**config.mk**
```make
export PLATFORM = asap7
export DESIGN_NAME = pc_redirect_unit_flat
export DESIGN_NICKNAME = d
export VERILOG_FILES = /design/src/rtl/pc_redirect_unit_pkg.sv /design/src/rtl/pc_redirect_unit_if.sv /design/src/rtl/pc_redirect_unit_next_pc_calc.sv /design/src/rtl/pc_redirect_unit.sv /design/src/flat_wrapper.sv
export SDC_FILE = /design/constraint.sdc
export NUM_CORES = 1
export LEC_CHECK = 0
export ABC_AREA = 0
export BUFFER_PORTS_ARGS = -buffer_cell BUFx2_ASAP7_75t_R
export CORE_MARGIN = 2
export CORE_UTILIZATION = 40
export CORNER = WC
export DETAILED_ROUTE_END_ITERATION = 10
export GPL_TIMING_DRIVEN = 0
export PLACE_DENSITY = 0.65
export SETUP_SLACK_MARGIN = 40.0
export SYNTH_ARGS = -nofsm -noshare
export SYNTH_HDL_FRONTEND = slang
export SYNTH_SLANG_ARGS = --single-unit
```
**constraint.sdc**
```tcl
# times in ps, capacitances in fF
create_clock -name clk -period 1040 [get_ports clk]
set_input_delay 260 -clock clk [delete_from_list [all_inputs] [get_ports clk]]
set_output_delay 260 -clock clk [all_outputs]
set_load 1 [all_outputs]
```
**src/rtl/pc_redirect_unit_pkg.sv**
```systemverilog
// Shared types and constants for the PC / fetch-redirect stage.
// FSM encoding, target-adder request/response structs, sequential-PC helper.
package pc_redirect_unit_pkg;
  localparam int XLEN        = 32;
  localparam int INSTR_BYTES = 4;
  localparam int FCNT_W      = 3;

  localparam logic [0:0] ST_BOOT = 1'b0;
  localparam logic [0:0] ST_RUN  = 1'b1;

  typedef struct packed {
    logic            is_jalr;
    logic [XLEN-1:0] pc;
    logic [XLEN-1:0] imm;
    logic [XLEN-1:0] rs1;
  } tgt_req_t;

  typedef struct packed {
    logic [XLEN-1:0] target;
    logic            misaligned;
  } tgt_rsp_t;

  function automatic logic [XLEN-1:0] seq_pc(input logic [XLEN-1:0] cur);
    return cur + XLEN'(INSTR_BYTES);
  endfunction
endpackage

```
**src/rtl/pc_redirect_unit_if.sv**
```systemverilog
// EX-side redirect inputs plus instruction-memory request handshake.
// slave = the redirect unit, master = the core / memory side driving it.
interface pc_redirect_unit_if;
  import pc_redirect_unit_pkg::*;
  logic            ex_valid;
  logic            ex_is_branch;
  logic            ex_is_jal;
  logic            ex_is_jalr;
  logic            branch_taken;
  logic [XLEN-1:0] ex_pc;
  logic [XLEN-1:0] ex_imm;
  logic [XLEN-1:0] ex_rs1;
  logic            stall;
  logic            imem_ready;
  logic            imem_req_valid;
  logic [XLEN-1:0] imem_addr;
  logic [XLEN-1:0] pc;
  logic            flush;
  logic            misalign_trap;
  logic [XLEN-1:0] trap_tval;

  modport slave (
    input  ex_valid, ex_is_branch, ex_is_jal, ex_is_jalr, branch_taken,
           ex_pc, ex_imm, ex_rs1, stall, imem_ready,
    output imem_req_valid, imem_addr, pc, flush, misalign_trap, trap_tval
  );

  modport master (
    output ex_valid, ex_is_branch, ex_is_jal, ex_is_jalr, branch_taken,
           ex_pc, ex_imm, ex_rs1, stall, imem_ready,
    input  imem_req_valid, imem_addr, pc, flush, misalign_trap, trap_tval
  );
endinterface

```
**src/rtl/pc_redirect_unit_next_pc_calc.sv**
```systemverilog
// Combinational redirect target: base + imm, JALR LSB clear, word-alignment check.
module next_pc_calc
  import pc_redirect_unit_pkg::*;
(
  input  tgt_req_t req,
  output tgt_rsp_t rsp
);
  logic [XLEN-1:0] base;
  logic [XLEN-1:0] sum;

  assign base = req.is_jalr ? req.rs1 : req.pc;
  assign sum  = base + req.imm;

  always_comb begin
    rsp            = '0;
    rsp.target     = req.is_jalr ? {sum[XLEN-1:1], 1'b0} : sum;
    // bit 0 of a branch/JAL target is zero by encoding; only bit 1 can fault
    rsp.misaligned = rsp.target[1];
  end
endmodule

```
**src/rtl/pc_redirect_unit.sv**
```systemverilog
// PC register, boot FSM, redirect/trap handling and wrong-path flush counter.
module pc_redirect_unit
  import pc_redirect_unit_pkg::*;
#(
  parameter logic [XLEN-1:0] RESET_VECTOR = 32'h0000_0000,
  parameter logic [XLEN-1:0] TRAP_VECTOR  = 32'h0000_0100,
  parameter int              FLUSH_CYCLES = 2
)(
  input logic            clk,
  input logic            rst,
  pc_redirect_unit_if.slave bus
);
  logic [XLEN-1:0]   pc_q;
  logic [0:0]        state_q;
  logic [FCNT_W-1:0] fcnt_q;
  logic              trap_q;
  logic [XLEN-1:0]   tval_q;

  logic     req_valid;
  logic     flush;
  logic     take;
  logic     redirect;
  tgt_req_t treq;
  tgt_rsp_t trsp;

  assign req_valid = (state_q == ST_RUN);
  assign flush     = (fcnt_q != '0);
  assign take      = (bus.ex_is_branch & bus.branch_taken) | bus.ex_is_jal | bus.ex_is_jalr;
  // anything EX presents while flushing is itself wrong-path
  assign redirect  = bus.ex_valid & ~flush & take;

  always_comb begin
    treq         = '0;
    treq.is_jalr = bus.ex_is_jalr;
    treq.pc      = bus.ex_pc;
    treq.imm     = bus.ex_imm;
    treq.rs1     = bus.ex_rs1;
  end

  next_pc_calc u_calc (
    .req (treq),
    .rsp (trsp)
  );

  always_ff @(posedge clk) begin
    if (rst) begin
      pc_q    <= RESET_VECTOR;
      state_q <= ST_BOOT;
      fcnt_q  <= '0;
      trap_q  <= 1'b0;
      tval_q  <= '0;
    end else begin
      state_q <= ST_RUN;
      trap_q  <= 1'b0;
      fcnt_q  <= flush ? fcnt_q - 1'b1 : fcnt_q;
      if (redirect) begin
        fcnt_q <= FCNT_W'(FLUSH_CYCLES);
        if (trsp.misaligned) begin
          pc_q   <= TRAP_VECTOR;
          trap_q <= 1'b1;
          tval_q <= trsp.target;
        end else begin
          pc_q <= trsp.target;
        end
      end else if (!bus.stall && req_valid && bus.imem_ready) begin
        pc_q <= seq_pc(pc_q);
      end
    end
  end

  assign bus.imem_req_valid = req_valid;
  assign bus.imem_addr      = pc_q;
  assign bus.pc             = pc_q;
  assign bus.flush          = flush;
  assign bus.misalign_trap  = trap_q;
  assign bus.trap_tval      = tval_q;
endmodule

```
**src/flat_wrapper.sv**
```systemverilog
// flat-port wrapper written by rule: the top's interface ports become plain ports
module pc_redirect_unit_flat import pc_redirect_unit_pkg::*;
#(
  parameter logic [XLEN-1:0] RESET_VECTOR = 32'h0000_0000,
  parameter logic [XLEN-1:0] TRAP_VECTOR  = 32'h0000_0100,
  parameter int              FLUSH_CYCLES = 2
)
  (clk, rst, bus_ex_valid, bus_ex_is_branch, bus_ex_is_jal, bus_ex_is_jalr, bus_branch_taken, bus_ex_pc, bus_ex_imm, bus_ex_rs1, bus_stall, bus_imem_ready, bus_imem_req_valid, bus_imem_addr, bus_pc, bus_flush, bus_misalign_trap, bus_trap_tval);
  pc_redirect_unit_if bus_i ();
  input logic clk;
  input logic rst;
  input wire logic [$bits(bus_i.ex_valid)-1:0] bus_ex_valid;
  input wire logic [$bits(bus_i.ex_is_branch)-1:0] bus_ex_is_branch;
  input wire logic [$bits(bus_i.ex_is_jal)-1:0] bus_ex_is_jal;
  input wire logic [$bits(bus_i.ex_is_jalr)-1:0] bus_ex_is_jalr;
  input wire logic [$bits(bus_i.branch_taken)-1:0] bus_branch_taken;
  input wire logic [$bits(bus_i.ex_pc)-1:0] bus_ex_pc;
  input wire logic [$bits(bus_i.ex_imm)-1:0] bus_ex_imm;
  input wire logic [$bits(bus_i.ex_rs1)-1:0] bus_ex_rs1;
  input wire logic [$bits(bus_i.stall)-1:0] bus_stall;
  input wire logic [$bits(bus_i.imem_ready)-1:0] bus_imem_ready;
  output wire logic [$bits(bus_i.imem_req_valid)-1:0] bus_imem_req_valid;
  output wire logic [$bits(bus_i.imem_addr)-1:0] bus_imem_addr;
  output wire logic [$bits(bus_i.pc)-1:0] bus_pc;
  output wire logic [$bits(bus_i.flush)-1:0] bus_flush;
  output wire logic [$bits(bus_i.misalign_trap)-1:0] bus_misalign_trap;
  output wire logic [$bits(bus_i.trap_tval)-1:0] bus_trap_tval;
  assign bus_i.ex_valid = bus_ex_valid;
  assign bus_i.ex_is_branch = bus_ex_is_branch;
  assign bus_i.ex_is_jal = bus_ex_is_jal;
  assign bus_i.ex_is_jalr = bus_ex_is_jalr;
  assign bus_i.branch_taken = bus_branch_taken;
  assign bus_i.ex_pc = bus_ex_pc;
  assign bus_i.ex_imm = bus_ex_imm;
  assign bus_i.ex_rs1 = bus_ex_rs1;
  assign bus_i.stall = bus_stall;
  assign bus_i.imem_ready = bus_imem_ready;
  assign bus_imem_req_valid = bus_i.imem_req_valid;
  assign bus_imem_addr = bus_i.imem_addr;
  assign bus_pc = bus_i.pc;
  assign bus_flush = bus_i.flush;
  assign bus_misalign_trap = bus_i.misalign_trap;
  assign bus_trap_tval = bus_i.trap_tval;
  pc_redirect_unit #(.RESET_VECTOR(RESET_VECTOR), .TRAP_VECTOR(TRAP_VECTOR), .FLUSH_CYCLES(FLUSH_CYCLES)) u_core (.clk(clk), .rst(rst), .bus(bus_i));
endmodule
```
==> results.cfg, run 1 <==
[run_status]
status = finished, final reports clean

[setup_path]
r2r_slack_ps = 340
cp-end-kind = flop
setup.worst_path.start_class = input pin
worstPathMaxFanout = 10
ff2ff_path_depth = 10
required_ps = 1113
cp.arrival_ps = 907
critPathKind = input pin to flop

[flow_run]
maxCapViolCount = 0

[clock_network]
worstSkewPairLatency_ps = 95
cts_inserted_buffers = 9
cts_tree = done
cts_htree_levels = 3
clock-sinks = 68
cts_max_path_buffers = 2
path_clk_slew_ps = 35
cts-root-buf = BUFx4
ctsResizeCount = 0
cts_setup_buffers = 0
cts_hold_buf = 0

[floorplanning]
pin_count = 204
die_w_um = 19.5
initial_core_util_pct = 41.2
rows = 56
die_area_um2 = 380
coreArea_um2 = 233
fp.dieH_um = 19.5

[synth]
synth-compound-area-share_pct = 28.0
synth_cells = 853
synth_top_area_share_pct = 20.7
synth_ff_type = DFFHQNx1
synthDistinctLibCells = 36
synthArstFlopShare_pct = 0
synth_area_leaders = DFFHQNx1 (21%), AND2x2 (9.1%), AO21x1 (8.8%)
synth.avg_cell_area_um2 = 0.112
synth_xor_xnor_area_share_pct = 11.7
synthAdderAreaFrac_pct = 3.77
ys.warnings.count = 1
synth_largest_area_cell = DFFHQNx1
yosysSeqAreaShare_pct = 20.7
syn_area_um2 = 95.9
synthSimpleGateAreaFrac_pct = 24.1
ys_ff_latch = 68
synth_comb_area_leader = compound AO/OA/AOI/OAI gates

[finish]
final_common_cell = BUFx2
diodes = 0
final_cells = 1182
fin_util_pct = 49.8
nNetsFinal = 1171
num-fill-cells = 1335
mostFrequentLayoutCells = BUFx2 (296), AND2x2 (100), AO21x1 (97), INVx1 (89), DFFHQNx1 (68)
area_growth_pct = 20.7
drive_gt1_share_pct = 56.8

[timing]
hold_violations = 0
drv_slew = 0
skew_ps = 7.97
min_period_ps = 834
report.final.setup_viol = 0
clock.fmax_mhz = 1200
min_period_over_period_pct = 80.2
fin_tns_setup_ps = 0
worst_slew_pin_slew_ps = 136
max_slew_margin_pct = 57.5
holdWs_ps = 91.0
rsz0062_at_grt = no

[routing]
drt_pre_antenna_iters = 4
drt_iter0_markers = 160
ant_nets = 0
routed-via-count = 8343
wl_m4_um = 323
vias_per_cell = 7.06
drcViolationCount = 0
avgRoutedWirePerCell_um = 2.30
wl_m2_um = 1070
finalWirelength_um = 2720
wl_m3_um = 1220

[power_and_ir_drop]
leakagePower_nw = 1490
p_per_area_nw_per_um2 = 2140
ir_worst_vdd_uv = 786

[placed_design]
dpl.hpwl_um = 2330
gp_congestion = 0.556
port_buffers = 200
dp.cells = 1166

[grt]
grt_pass1_vias = 7508
grt-ovfl-total = 0
grt_pass1_wl_um = 4080
grt_max_degree = 13
grtUsageTotal_pct = 8.31

[min_path]
whs_path_depth = 1
worstHoldPathType = flop to flop
-- routing by layer --
layer | vias to the layer above | track usage (%) | share of wire, %
M1 | 3316 | - | -
M2 | 4387 | 18.5 | 39
M3 | 528 | 16.0 | 45
M4 | 112 | 3.63 | 12
M5 | 0 | 2.46 | 4.3
M6 | 0 | 0 | 0
M7 | - | 0 | 0
-- cell families after synthesis --
family,after synthesis
DFF,68
AOI/OAI and AO/OA,243
buffers and inverters,189
other,1
xor gates and xnor gates,70
and+or+nand+nor,255
adders and majority gates,27
-- final cells by class --
class | instances | area, um^2 | share of cell area (%)
Tap cell | 112 | 3.27 | 2.82
Multi-Input combinational cell | 595 | 64.8 | 56.0
Inverter | 90 | 3.95 | 3.41
Clock buffer | 12 | 1.68 | 1.45
Timing Repair Buffer | 200 | 14.6 | 12.6
Tie cell | 2 | 0.0875 | 0.0755
Clock inverter | 4 | 0.321 | 0.277
Sequential cell | 68 | 19.8 | 17.1
Buffer | 99 | 7.26 | 6.27
-- where the power goes --
| group | internal, mW | switching [mW] |
|---|---|---|
| clock | 0.0256 | 0.0234 |
| combinational | 0.0642 | 0.0565 |
| sequential | 0.0713 | 0.00507 |
-- worst max-delay path, stage by stage --
cell and delay, ps:
BUFx3 32, BUFx2 50, AND2x2 40, AO21x1 42, NAND2x1 29, FAx1 45
MAJx2 56, MAJx2 49, AO22x1 52, AND3x1 34, OA211x2 57, AO21x1 39
XOR2x2 54, AO32x1 36, BUFx2 27
-- metrics by stage --
stage | power (mW) | instance area (um^2) | worst slack, ps
final | 0.248 | 116 | 206
after global routing | 0.256 | 116 | 189
after CTS | 0.248 | 116 | 205
after detailed placement | 0.201 | 114 | 103
after global placement | 0.201 | 114 | 105
after floorplan | 0.170 | 96.0 | 152
-- worst paths after layout --
path / startpoint / end
hold / removal: u_core.fcnt_q[0] / u_core.fcnt_q[0]
setup / recovery: bus_ex_is_jalr / u_core.bus.imem_addr[30]
setup reg to reg: u_core.bus.imem_addr[5] / u_core.bus.imem_addr[20]
hold reg to reg: u_core.fcnt_q[0] / u_core.fcnt_q[0]
-- synthesized netlist by cell type (all sizes together), types with 3 or more instances --
master and instances:
AND3 25, AO22 6, AO32 13, OR2 13
BUF 99, AND4 19, AOI21 9, XNOR2 28
OR3 39, AO31 4, OA211 33, AO21 97
OA21 38, NAND2 18, XOR2 42, AO221 17
OA31 6, AND2 100, MAJ 26, NOR2 22
INV 90, OR4 13, OR5 3, DFFHQN 68
OAI21 16
-- sequential cells by signal, indices dropped and copies added, names as in the netlist --
name	cells
u_core.bus.trap_tval	32
u_core.bus.imem_req_valid	1
u_core.fcnt_q	3
u_core.bus.imem_addr	31
u_core.bus.misalign_trap	1
Power figures use the tool's default switching activity.
==> run 2: changes to the inputs <==
--- a/config.mk
+++ b/config.mk
@@ -5,14 +5,14 @@
 export SDC_FILE = /design/constraint.sdc
 export NUM_CORES = 1
 export LEC_CHECK = 0
-export ABC_AREA = 0
+export ABC_AREA = 1
 export BUFFER_PORTS_ARGS = -buffer_cell BUFx2_ASAP7_75t_R
 export CORE_MARGIN = 2
 export CORE_UTILIZATION = 40
 export CORNER = WC
 export DETAILED_ROUTE_END_ITERATION = 10
 export GPL_TIMING_DRIVEN = 0
-export PLACE_DENSITY = 0.65
+export PLACE_DENSITY = 0.63
 export SETUP_SLACK_MARGIN = 40.0
 export SYNTH_ARGS = -nofsm -noshare
 export SYNTH_HDL_FRONTEND = slang
==> constraint.sdc (replaced) <==
# times in ps, capacitances in fF
create_clock -name clk -period 870 [get_ports clk]
set_input_delay 217.5 -clock clk [delete_from_list [all_inputs] [get_ports clk]]
set_output_delay 217.5 -clock clk [all_outputs]
set_load 1 [all_outputs]
==> run 2 against run 1 <==
Effect of this change:
- power up 32%
- combinational power is 37% higher
- worst setup slack got worse by 45 ps
- clock power increased by 38%
- register-to-register slack worse by 75 ps
- via count rose by 20%
- sequential share of layout area shrank 3.3 points
- clock skew down 1.4 ps
- largest power group unchanged
- highest routed layer unchanged
==> results.cfg, run 2 <==
[run_status]
status = finished, final reports clean

[power_and_ir_drop]
p_per_area_nw_per_um2 = 2280
swShare_pct = 39.6
p_total_mw = 0.327
ir_worst_vdd_uv = 1170
p_comb_share_pct = 51.1
clkPwrFrac_pct = 20.7
seqPwrFrac_pct = 28.1
p_int_mw = 0.196
leakagePower_nw = 1640
p_switching_mw = 0.129

[timing]
min_period_ps = 709
worst_slew_pin_slew_ps = 126
rsz0062_at_grt = no
fin_tns_setup_ps = 0
skew_ps = 6.55
hold_violations = 0
report.final.setup_viol = 0
drv_slew = 0
min_period_over_period_pct = 81.5
max_slew_margin_pct = 60.5
clock.fmax_mhz = 1410

[clock_network]
clock-sinks = 68
cts_inserted_buffers = 9
cts_hold_buf = 0
cts-root-buf = BUFx4
cts_max_path_buffers = 2
cts_setup_buffers = 0
path_clk_slew_ps = 36
ctsResizeCount = 0
cts_tree = done
worstSkewPairLatency_ps = 92
cts_htree_levels = 3

[min_path]
worstHoldPathType = flop to flop

[routing]
vias_per_cell = 6.40
drcViolationCount = 0
avgRoutedWirePerCell_um = 2.07
drt_pre_antenna_iters = 3
finalWirelength_um = 3230
drt_iter0_markers = 127
ant_nets = 0
routed-via-count = 9993

[finish]
multi_input_area_um2 = 85.9
largest_reg_flops = 32
fin_util_pct = 47.6
drive_gt1_share_pct = 32.2
final_common_cell = BUFx2
num-fill-cells = 1801
final-seq-area_um2 = 19.8
area_growth_pct = 16.8
nNetsFinal = 1534
diodes = 0
mostFrequentLayoutCells = BUFx2 (263), INVx1 (229), NOR2x1 (167), NAND2x1 (138), AOI21x1 (119)
fin_area_um2 = 144

[grt]
grt_pass1_vias = 9253
grt-ovfl-total = 0
grt_max_degree = 13
grt_pass1_wl_um = 4910
grtUsageTotal_pct = 8.33

[synth]
synth_cells = 1217
ys_ff_latch = 68
synth.avg_cell_area_um2 = 0.101
synthTopCellsByCount = INVx1 (229), NOR2x1 (167), NAND2x1 (138)
synthArstFlopShare_pct = 0
synth_top_area_share_pct = 16.1
ys.warnings.count = 1
syn_area_um2 = 123
yosysMostFrequentCell = INVx1
synth_area_leaders = DFFHQNx1 (16%), NOR2x1 (12%), AOI21x1 (11%)
synth_largest_area_cell = DFFHQNx1
synth_ff_type = DFFHQNx1
yosysSeqAreaShare_pct = 16.1
synthDistinctLibCells = 36

[placed_design]
gp_congestion = 0.593
dpl.hpwl_um = 2910
post_dp_cell_area_um2 = 141
port_buffers = 199

[setup_path]
cp.arrival_ps = 792
cp-end-kind = flop
setup.worst_path.start_class = input pin
worstPathMaxFanout = 10
required_ps = 953
critPathKind = input pin to flop

[flow_run]
maxCapViolCount = 0

[floorplanning]
pin_count = 204
rows = 64
initial_core_util_pct = 40.8
die_w_um = 21.5
coreArea_um2 = 301
die_area_um2 = 464
fp.dieH_um = 21.5
-- run 2: cell types whose count changed in the layout (fill, tap and decap cells not counted), moves of 22 or more --
| cell | delta |
|---|---|
| AND2x2 | -28 |
| AOI21x1 | +110 |
| BUFx2 | -33 |
| INVx1 | +140 |
| MAJx2 | -25 |
| NAND2x1 | +120 |
| NOR2x1 | +145 |
| OA211x2 | -31 |
| OAI21x1 | +91 |
| OR3x1 | -22 |
| XNOR2x2 | -27 |
-- run 2: metal layers --
layer  part of all wire (%)  routed length [um]  vias to the layer above  GRT usage (%)
M4                       11                 342                       99           3.51
M6                        0                   0                        0              0
M7                        0                   0                        -              0
M2                       41                1320                     5247           19.1
M1                        -                   -                     4200              -
M5                      3.5                 114                        0           1.79
M3                       45                1460                      447           16.1
-- run 2: path summary, 6_finish.rpt --
kind              cells past startpoint                  endpoint               startpoint  slack [ps]
hold reg to reg                       1          u_core.fcnt_q[0]         u_core.fcnt_q[0]          94
setup reg to reg                     11  u_core.bus.imem_addr[23]  u_core.bus.imem_addr[3]         265
setup / recovery                     12  u_core.bus.trap_tval[28]           bus_ex_is_jalr         161
hold / removal                        1          u_core.fcnt_q[0]         u_core.fcnt_q[0]          94
-- run 2: power groups by stage --
stage / Combinational, mW / Sequential, mW / Clock (mW)
3_3_place_gp: 0.167 / 0.0949 / 0
2_1_floorplan: 0.129 / 0.0938 / 0
4_1_cts: 0.169 / 0.0920 / 0.0683
6_report: 0.167 / 0.0920 / 0.0678
5_1_grt: 0.177 / 0.0925 / 0.0705
3_5_place_dp: 0.169 / 0.0949 / 0
-- run 2: layout make-up --
cell class	count	area share, %
tie	2	0.0609
sequential	68	13.8
clock buffer	14	1.52
tap	128	2.60
buffer	77	4.78
multi-input combinational	839	59.9
timing repair buffer	199	10.1
clock inverter	2	0.142
inverter	232	7.13
-- run 2: kinds of logic after synthesis --
| family | share of synthesized area, % |
|---|---|
| simple gates | 33.6 |
| compound gates | 32.9 |
| buf+inv | 13.9 |
| flops | 16.1 |
| xor+xnor | 3.16 |
| fa+ha+maj | 0.273 |
| other cells | 0.0356 |
-- run 2: worst max-delay path, cell delays in order --
cell and delay, ps:
BUFx6f 25, BUFx12f 32, BUFx12f 32, NOR2x2 21, OAI21x1 39, FAx1 106
BUFx2 62, INVx1 23, NOR2x1 44, BUFx2 70, BUFx2 81, AOI21x1 29
-- run 2: metrics by stage --
stage	hold slack, ps	setup slack [ps]	instances
floorplan	88.3	134	1218
global placement	93.1	64.8	1545
detailed placement	94.3	64.5	1545
CTS	95.2	162	1561
global route	98.3	138	1561
finish	93.6	161	1561
